--- src/rtl/magic_square_gen.sv ---
// rtl/magic_square_gen.sv - streams the Lo Shu magic squares over a valid/ready grid interface
module magic_square_gen #(
    parameter bit MIRROR_EN = 1'b1
) (
    input  logic       clock,
    input  logic       reset,
    input  logic       start,
    input  logic       ready,
    output logic       valid,
    output logic [3:0] num1,
    output logic [3:0] num2,
    output logic [3:0] num3,
    output logic [3:0] num4,
    output logic [3:0] num5,
    output logic [3:0] num6,
    output logic [3:0] num7,
    output logic [3:0] num8,
    output logic [3:0] num9,
    output logic [2:0] index,
    output logic       done
);

    typedef enum logic {
        IDLE,
        EMIT
    } state_t;

    localparam logic [2:0] LAST = MIRROR_EN ? 3'd7 : 3'd3;

    state_t      state;
    state_t      state_nx;
    logic [2:0]  index_nx;
    logic        done_nx;
    logic [35:0] grid;

    // Each hex digit is one cell, num1 in the top nibble.
    function automatic logic [35:0] grid_of(input logic [2:0] i);
        case (i)
            3'd0:    grid_of = 36'h276951438;
            3'd1:    grid_of = 36'h492357816;
            3'd2:    grid_of = 36'h834159672;
            3'd3:    grid_of = 36'h618753294;
            3'd4:    grid_of = 36'h672159834;
            3'd5:    grid_of = 36'h294753618;
            3'd6:    grid_of = 36'h438951276;
            default: grid_of = 36'h816357492;
        endcase
    endfunction

    always_ff @(posedge clock or posedge reset) begin
        if (reset) begin
            state <= IDLE;
            index <= 3'd0;
            done  <= 1'b0;
        end else begin
            state <= state_nx;
            index <= index_nx;
            done  <= done_nx;
        end
    end

    always_comb begin
        state_nx = state;
        index_nx = index;
        done_nx  = 1'b0;
        case (state)
            IDLE: begin
                if (start) begin
                    state_nx = EMIT;
                    index_nx = 3'd0;
                end
            end
            EMIT: begin
                if (ready) begin
                    if (index == LAST) begin
                        state_nx = IDLE;
                        index_nx = 3'd0;
                        done_nx  = 1'b1;
                    end else begin
                        index_nx = index + 3'd1;
                    end
                end
            end
            default: state_nx = IDLE;
        endcase
    end

    // Outputs decode straight from reset-cleared registers, so reset blanks them at once.
    assign valid = (state == EMIT);
    assign grid  = valid ? grid_of(index) : 36'd0;
    assign {num1, num2, num3, num4, num5, num6, num7, num8, num9} = grid;

endmodule
--- config.mk ---
export PLATFORM = ihp-sg13g2
export DESIGN_NAME = magic_square_gen
export DESIGN_NICKNAME = d
export VERILOG_FILES = /design/src/rtl/magic_square_gen.sv
export SDC_FILE = /design/constraint.sdc
export NUM_CORES = 1
export LEC_CHECK = 0
export ABC_CLOCK_PERIOD_IN_PS = 900
export BUFFER_PORTS_ARGS = -buffer_cell sg13g2_buf_2
export CAP_MARGIN = 20
export CORE_AREA = 25 25 88 91
export DETAILED_ROUTE_END_ITERATION = 6
export DIE_AREA = 0 0 113 116
export GPL_ROUTABILITY_DRIVEN = 0
export PLACE_DENSITY = 0.56
export SETUP_SLACK_MARGIN = 0.05
export SYNTH_ARGS = -nofsm -noshare
export SYNTH_HDL_FRONTEND = slang
export SYNTH_SLANG_ARGS = --single-unit
--- constraint.sdc ---
create_clock -name clock -period 0.9 [get_ports clock]
set_input_delay 0.135 -clock clock [delete_from_list [all_inputs] [get_ports clock]]
set_output_delay 0.135 -clock clock [all_outputs]
set_load 0.01 [all_outputs]
==> run summary, run 1 <==
run status = finished with violations
failing checks = negative setup slack
CTS Buffer Depth = 2
Floorplan Core Area = 4010 µm²
synthesis warning total = 1
Taps Inserted = 0
Critical Path Source Type = flip-flop
H-tree Lvls = 1
Metal4 routed WL = 56 µm
# setup viols final = 8
Port Buffers = 38
syn avg cell area = 11.8 µm²
Via-to-Cell Ratio = 4.49
CP max stage cell = dfrbpq_2
Metal2 Routed Length = 1360 µm
post-synth top area cell = dfrbpq_1
CP dominant cell by count = buf_2
final period utilization = 104%
Post-DP Area = 1140 µm²
Fin Clk Skew = 0.00749 ns
Hold Vio Cnt, Final = 0
Yosys top cell area share = 26.9%
die area = 13100 µm²
Detail Placement HPWL = 2500 µm
Max Used Layer = Metal4
Tightest Hold Check Type = input pin to flip-flop
GRT Total Usage = 3.04%
1st-pass router iterations = 4
Cell Chain, Critical Path = buf_2, nand2_1, xnor2_1, and2_1, buf_2
CTS tree = built
Setup CP Type = flip-flop to output port
RSZ-0062 raised after global routing = true
Setup TNS = -0.140 ns
# fillers = 293
Syn Inst Count = 77
Top Ports = 45
pwr dens = 1930 nW/µm²
violation count after the first detailed-route iteration = 20
largest fanout on the critical path = 4
hold-fix buffers at CTS = 0
Reg area = 252 µm²
ratio of cells with drive above 1 in the final layout = 54.5%
Starting Density = 22.7%
Seq/Total Area, Yosys = 26.9%
leakage power = 172 nW
Clk Latency, worst-skew pair = 0.15 ns
die width = 113 µm
f_max = 1070 MHz
Worst-Margin Slew = 0.157 ns
antenna cells = 0
Root Driver = buf_2
Final Max Tran Viols = 0
Max transition margin = 93.7%
fin area = 1330 µm²
number of global-route vias before repair = 575
crit path time final = 0.936 ns
Area Growth Syn to Fin = 46.7%
max-fanout violation count = 0
Synth cell types = 19
Yosys reg bits = 5
routed wire length = 2920 µm
global route overflow = 0
final worst-path setup slack = -0.0362 ns
wire length of the first global-routing pass = 4150 µm
multi-input logic area = 430 µm²
Metal3 Wirelength = 1500 µm
Req. time, crit path = 0.76 ns
Core Rows = 17
final net count = 128
WL per Instance = 23.7 µm
via count = 552
initial antenna violation count = 0
clock-pin slew on the worst setup and hold paths = 0.04 ns
MaxCap Viol Count = 0
pin count of the biggest net entering global routing = 8
die span in y = 116 µm
crit end category = output port
CP max stage delay = 0.20 ns
Worst VDD drop = 0.00648 V
DRC violations left = 0
WP data arrival = 0.80 ns
# clock sinks = 5
Post-DRT Antenna Nets = 0
Synth area leaders = dfrbpq_1 27%, nor2_1 14%, buf_1 14%
TritonCTS Buffers = 3
synthesized cell area = 909 µm²
[layer usage]
layer | up-vias | GRT usage (%)
Metal5 | - | 0
Metal2 | 239 | 7.14
Metal3 | 11 | 5.18
Metal4 | 0 | 0
Metal1 | 302 | -
[layout by cell type (no fill, tap or decap), types with 2 or more instances in the layout]
master	count
nor2_1	12
inv_2	3
inv_1	6
tielo	6
xor2_1	2
buf_8	2
nor2_2	6
a21oi_1	3
and2_1	2
buf_2	47
buf_1	11
o21ai_1	3
xnor2_1	4
dfrbpq_2	4
nand2_2	4
nand2_1	2
[flip-flops by register name, summed over array words and instances (netlist names)]
register / flops
index: 3
done: 1
valid: 1
[repair_timing]
| item | CTS | global route |
|---|---|---|
| pin swaps | 0 | 7 |
| setup buffers | 6 | 4 |
| resized for setup | 15 | 10 |
| setup endpoints to repair | 22 | 24 |
[worst paths after layout]
path | startpoint | endpoint | slack (ns) | cells after the start
worst min-delay path | ready | index[0]$_DFFE_PP0P_ | 0.17 | 3
worst min register to register | index[1]$_DFFE_PP0P_ | index[1]$_DFFE_PP0P_ | 0.38 | 2
max in group asynchronous | reset | valid$_DFF_PP0_ | 0.59 | 2
worst max-delay path | index[0]$_DFFE_PP0P_ | num3[1] | -0.04 | 5
worst max register to register | index[0]$_DFFE_PP0P_ | index[2]$_DFFE_PP0P_ | 0.12 | 4
min in group asynchronous | reset | index[1]$_DFFE_PP0P_ | 0.28 | 2
[where the power goes]
part | switching [mW] | internal [mW]
Combinational | 1.01 | 0.937
Sequential | 0.0782 | 0.423
Clock | 0.0623 | 0.0688
[layout make-up]
cell class,instances,area share [%]
clock buffer,3,2.04
clock inverter,1,0.408
inverter,8,3.67
multi-input combinational,43,32.2
sequential,5,18.9
tie,6,3.27
timing repair buffer,57,39.5
[metrics by stage]
| step | worst slack (ns) | hold slack, ns | util [%] | power (mW) | std cells |
|---|---|---|---|---|---|
| final | -0.0362 | 0.173 | 33.3 | 2.58 | 123 |
| after global placement | 0.102 | 0.335 | 28.4 | 2.19 | 109 |
| after detailed placement | 0.0836 | 0.335 | 28.4 | 2.22 | 109 |
| after global routing | -0.118 | 0.187 | 33.3 | 2.83 | 123 |
| after floorplan | 0.0863 | 0.244 | - | 1.53 | 82 |
| after CTS | -0.0104 | 0.174 | 31.5 | 2.50 | 119 |
[logic make-up (layout without fill, tap and decap cells)]
logic type | count (synthesis) | after routing | share of synthesized area, %
flops | 5 | 5 | 26.9
compound gates | 6 | 6 | 5.99
simple gates | 30 | 30 | 26.1
xor+xnor | 6 | 6 | 9.58
mux | 1 | 1 | 2.00
buf+inv | 28 | 69 | 28.5
other cells | 1 | 6 | 0.798
[Yosys cell counts]
cell      number
a21oi_1        3
and2_1         2
buf_1         17
buf_16         1
buf_8          2
dfrbpq_1       5
inv_1          8
mux2_1         1
nand2_1        5
nand2_2        1
nand4_1        1
nor2_1        18
nor2b_1        1
nor2b_2        1
nor3_1         1
o21ai_1        3
tielo          1
xnor2_1        4
xor2_1         2
[worst max-delay path: cells and delay by family, from the launching register on]
kind	cells	cell delay, ns
xor gates and xnor gates	1	0.10
and+or+nand+nor	2	0.18
buffers and inverters	2	0.18
DFF	1	0.20
Note: power is estimated with default switching activity, not from simulation.
==> run 2, diff against run 1 <==
- ABC_CLOCK_PERIOD_IN_PS: 900 -> 1000
- PLACE_DENSITY: 0.56 -> unset
- clock period: 0.9 -> 1 ns (I/O delays scaled with it)
==> run summary, run 2 (synthesized netlist as in run 1, its figures left out) <==
1st-pass router iterations = 3
Setup CP Type = flip-flop to output port
Via-to-Cell Ratio = 4.63
DRC violations left = 0
most common cell after layout, fill and taps aside = buf_2
final period utilization = 93.9%
most frequent cells in the layout = 43 x buf_2, 16 x nor2_1, 8 x inv_1
Worst VDD drop = 0.00995 V
largest fanout on the critical path = 4
final net count = 116
Floorplan Core Area = 4010 µm²
global route overflow = 0
# setup viols final = 0
Place WS = 0.0998 ns
Top Ports = 45
Req. time, crit path = 0.85 ns
crit end category = output port
die width = 113 µm
CTS Buffer Depth = 2
Root Driver = buf_2
crit path time final = 0.939 ns
f_max = 1070 MHz
final worst-path setup slack = 0.0612 ns
Starting Density = 22.7%
Post-DRT Antenna Nets = 0
Final Max Tran Viols = 0
Fin Clk Skew = 0.00324 ns
GRT Total Usage = 3.00%
routed wire length = 2870 µm
Largest register FFs = 3
MaxCap Viol Count = 0
max-fanout violation count = 0
WL per Instance = 25.8 µm
die span in y = 116 µm
wire length of the first global-routing pass = 4130 µm
Tightest Hold Check Type = input pin to flip-flop
run status = finished, final reports clean
leakage power = 180 nW
WP data arrival = 0.79 ns
hold-fix buffers at CTS = 0
most flop-heavy register = index
Critical Path Source Type = flip-flop
# clock sinks = 5
Post-DP Area = 1110 µm²
TritonCTS Buffers = 3
clock-pin slew on the worst setup and hold paths = 0.04 ns
Hold Path Depth = 3
Area Growth Syn to Fin = 33.3%
Detail Placement HPWL = 2490 µm
Port Buffers = 38
Pwr Total = 2.16 mW
RSZ-0062 raised after global routing = true
Taps Inserted = 0
pin count of the biggest net entering global routing = 9
Hold Vio Cnt, Final = 0
initial antenna violation count = 0
via count = 514
violation count after the first detailed-route iteration = 38
ratio of cells with drive above 1 in the final layout = 51.4%
cells on worst reg2reg path = 5
antenna cells = 0
fin area = 1210 µm²
CTS tree = built
die area = 13100 µm²
H-tree Lvls = 1
pwr dens = 1790 nW/µm²
number of global-route vias before repair = 563
Setup TNS = 0 ns
Core Rows = 17
Worst-Margin Slew = 0.153 ns
Max transition margin = 93.9%
Clk Latency, worst-skew pair = 0.14 ns
## run 2: layout make-up
class / instances / area [µm²]
fill: 289 / 2800
timing repair buffer: 45 / 423
multi-input combinational: 43 / 415
sequential: 5 / 252
inverter: 8 / 45.4
tie: 6 / 43.5
clock buffer: 3 / 27.2
clock inverter: 1 / 5.44
## run 2: power by group
group / total [mW] / internal [mW] / switching [mW]
Sequential: 0.458 / 0.382 / 0.0765
Clock: 0.112 / 0.0618 / 0.0499
Combinational: 1.59 / 0.731 / 0.863
## run 2: worst paths after layout
check / to / from / slack [ns]
setup reg to reg: index[2]$_DFFE_PP0P_ / index[0]$_DFFE_PP0P_ / 0.12
max in group asynchronous: done$_DFF_PP0_ / reset / 0.67
min in group asynchronous: index[0]$_DFFE_PP0P_ / reset / 0.31
setup / recovery: num7[2] / index[0]$_DFFE_PP0P_ / 0.06
hold / removal: index[1]$_DFFE_PP0P_ / ready / 0.21
hold reg to reg: done$_DFF_PP0_ / valid$_DFF_PP0_ / 0.39
## run 2: timing repair
item,4_1_cts,5_1_grt
cloned,0,0
resized for setup,7,6
setup endpoints to repair,20,19
endpoints found under the hold margin,0,0
pin swaps,0,3
setup buffers,2,0
## run 2: per-stage QoR
step	utilization [%]	hold WS (ns)	instances
after CTS	29.7	0.211	111
final	30.2	0.210	111
after global routing	30.2	0.220	111
after detailed placement	27.7	0.363	105
after global placement	27.7	0.349	105
after floorplan	-	0.259	82
## run 2: critical path: stages (launching register included)
cell and delay (ns):
dfrbpq_2 0.20, buf_2 0.09, xor2_1 0.13, nor2_1 0.11
buf_2 0.12
## run 2: routing by layer
layer,global-route usage [%],routed length (µm)
Metal4,0,0
Metal3,4.87,1430
Metal5,0,0
Metal2,7.35,1440
==> run 3, diff against run 2 <==
- BUFFER_PORTS_ARGS: -buffer_cell sg13g2_buf_2 -> -buffer_cell sg13g2_buf_1
- CTS_CLUSTER_DIAMETER: unset -> 60
==> run summary, run 3 (synthesized netlist as in run 1, its figures left out) <==
Fin Clk Skew = 0.00739 ns
die area = 13100 µm²
CTS tree = built
Place WS = 0.125 ns
Tightest Hold Check Type = input pin to flip-flop
Core Rows = 17
die span in y = 116 µm
Metal4 Track Usage GR = 0%
hold-fix buffers at CTS = 0
number of global-route vias before repair = 529
Starting Density = 22.7%
pwr dens = 1750 nW/µm²
H-tree Lvls = 1
die width = 113 µm
violation count after the first detailed-route iteration = 25
wire length of the first global-routing pass = 3820 µm
leakage power = 179 nW
Setup TNS = 0 ns
most frequent cells in the layout = 34 x buf_1, 16 x nor2_1, 14 x buf_2
Final Max Tran Viols = 0
final period utilization = 93.3%
crit path time final = 0.933 ns
DRC violations left = 0
Detail Placement HPWL = 2450 µm
antenna cells = 0
Worst-Margin Slew = 0.158 ns
f_max = 1070 MHz
GRT Total Usage = 2.83%
via count = 506
grt peak-use layer = Metal2
crit end category = output port
run status = finished, final reports clean
routed wire length = 2800 µm
WL per Instance = 24.8 µm
max-fanout violation count = 0
Req. time, crit path = 0.85 ns
Worst VDD drop = 0.00564 V
# fillers = 293
Hold Vio Cnt, Final = 0
Setup CP Type = flip-flop to output port
Metal3 GRT Util = 4.65%
final net count = 118
# clock sinks = 5
ratio of cells with drive above 1 in the final layout = 25.7%
Root Driver = buf_2
CTS Buffer Depth = 2
initial antenna violation count = 0
WP data arrival = 0.78 ns
most common cell after layout, fill and taps aside = buf_1
Floorplan Core Area = 4010 µm²
Area Growth Syn to Fin = 29.3%
Metal2 Usage GRT = 6.86%
Via-to-Cell Ratio = 4.48
Clk Latency, worst-skew pair = 0.15 ns
RSZ-0062 raised after global routing = true
pin count of the biggest net entering global routing = 9
Critical Path Source Type = flip-flop
clock-pin slew on the worst setup and hold paths = 0.04 ns
most flop-heavy register = index
TritonCTS Buffers = 3
Taps Inserted = 0
Post-DRT Antenna Nets = 0
Largest register FFs = 3
Port Buffers = 38
global route overflow = 0
MaxCap Viol Count = 0
final worst-path setup slack = 0.0673 ns
Max transition margin = 93.7%
Top Ports = 45
# setup viols final = 0
1st-pass router iterations = 3
largest fanout on the critical path = 6
==> run 3: layout make-up <==
class / count / area [µm²] / area share, %
multi-input cells: 43 / 415 / 35.3
clock buffers: 3 / 27.2 / 2.31
tie cells: 6 / 43.5 / 3.70
flip-flops and latches: 5 / 252 / 21.5
repair buffers: 47 / 385 / 32.7
clock inverters: 1 / 5.44 / 0.463
inverters: 8 / 47.2 / 4.01
==> run 3: critical path, cell delays in order (launching register included) <==
cell and delay, ns:
dfrbpq_2 0.21, buf_2 0.10, xor2_1 0.17, nor2_1 0.07, buf_2 0.09
==> run 3: metal layers <==
| metal | routed length (µm) | vias to the layer above |
|---|---|---|
| Metal5 | 0 | - |
| Metal1 | - | 283 |
| Metal2 | 1430 | 221 |
| Metal4 | 6 | 0 |
| Metal3 | 1360 | 2 |
==> run 3: metrics by stage <==
stage | area [µm²] | hold slack, ns | instances | total power, mW | util [%]
2_1_floorplan | 945 | 0.259 | 82 | 1.37 | -
3_3_place_gp | 1040 | 0.353 | 105 | 1.76 | 26.0
3_5_place_dp | 1040 | 0.363 | 105 | 1.78 | 26.0
4_1_cts | 1100 | 0.218 | 109 | 1.95 | 27.4
5_1_grt | 1180 | 0.214 | 113 | 2.27 | 29.3
6_report | 1180 | 0.214 | 113 | 2.06 | 29.3
==> run 3: path summary, 6_finish.rpt <==
kind,start,to,slack [ns],depth (start not counted)
setup / recovery,index[0]$_DFFE_PP0P_,num1[3],0.07,4
hold / removal,ready,index[0]$_DFFE_PP0P_,0.21,3
setup reg to reg,index[0]$_DFFE_PP0P_,index[2]$_DFFE_PP0P_,0.08,5
hold reg to reg,valid$_DFF_PP0_,done$_DFF_PP0_,0.35,2
max in group asynchronous,reset,valid$_DFF_PP0_,0.67,2
min in group asynchronous,reset,index[2]$_DFFE_PP0P_,0.30,2
==> run 3: report_power, final <==
part	switching, mW	internal, mW	total, mW
clock	0.0517	0.0618	0.114
sequential	0.0764	0.381	0.458
combinational	0.839	0.645	1.48
==> run 3: repair_timing <==
action,CTS,global route
setup endpoints to repair,22,22
resized for setup,10,14
setup buffers,0,4
pin swaps,0,1
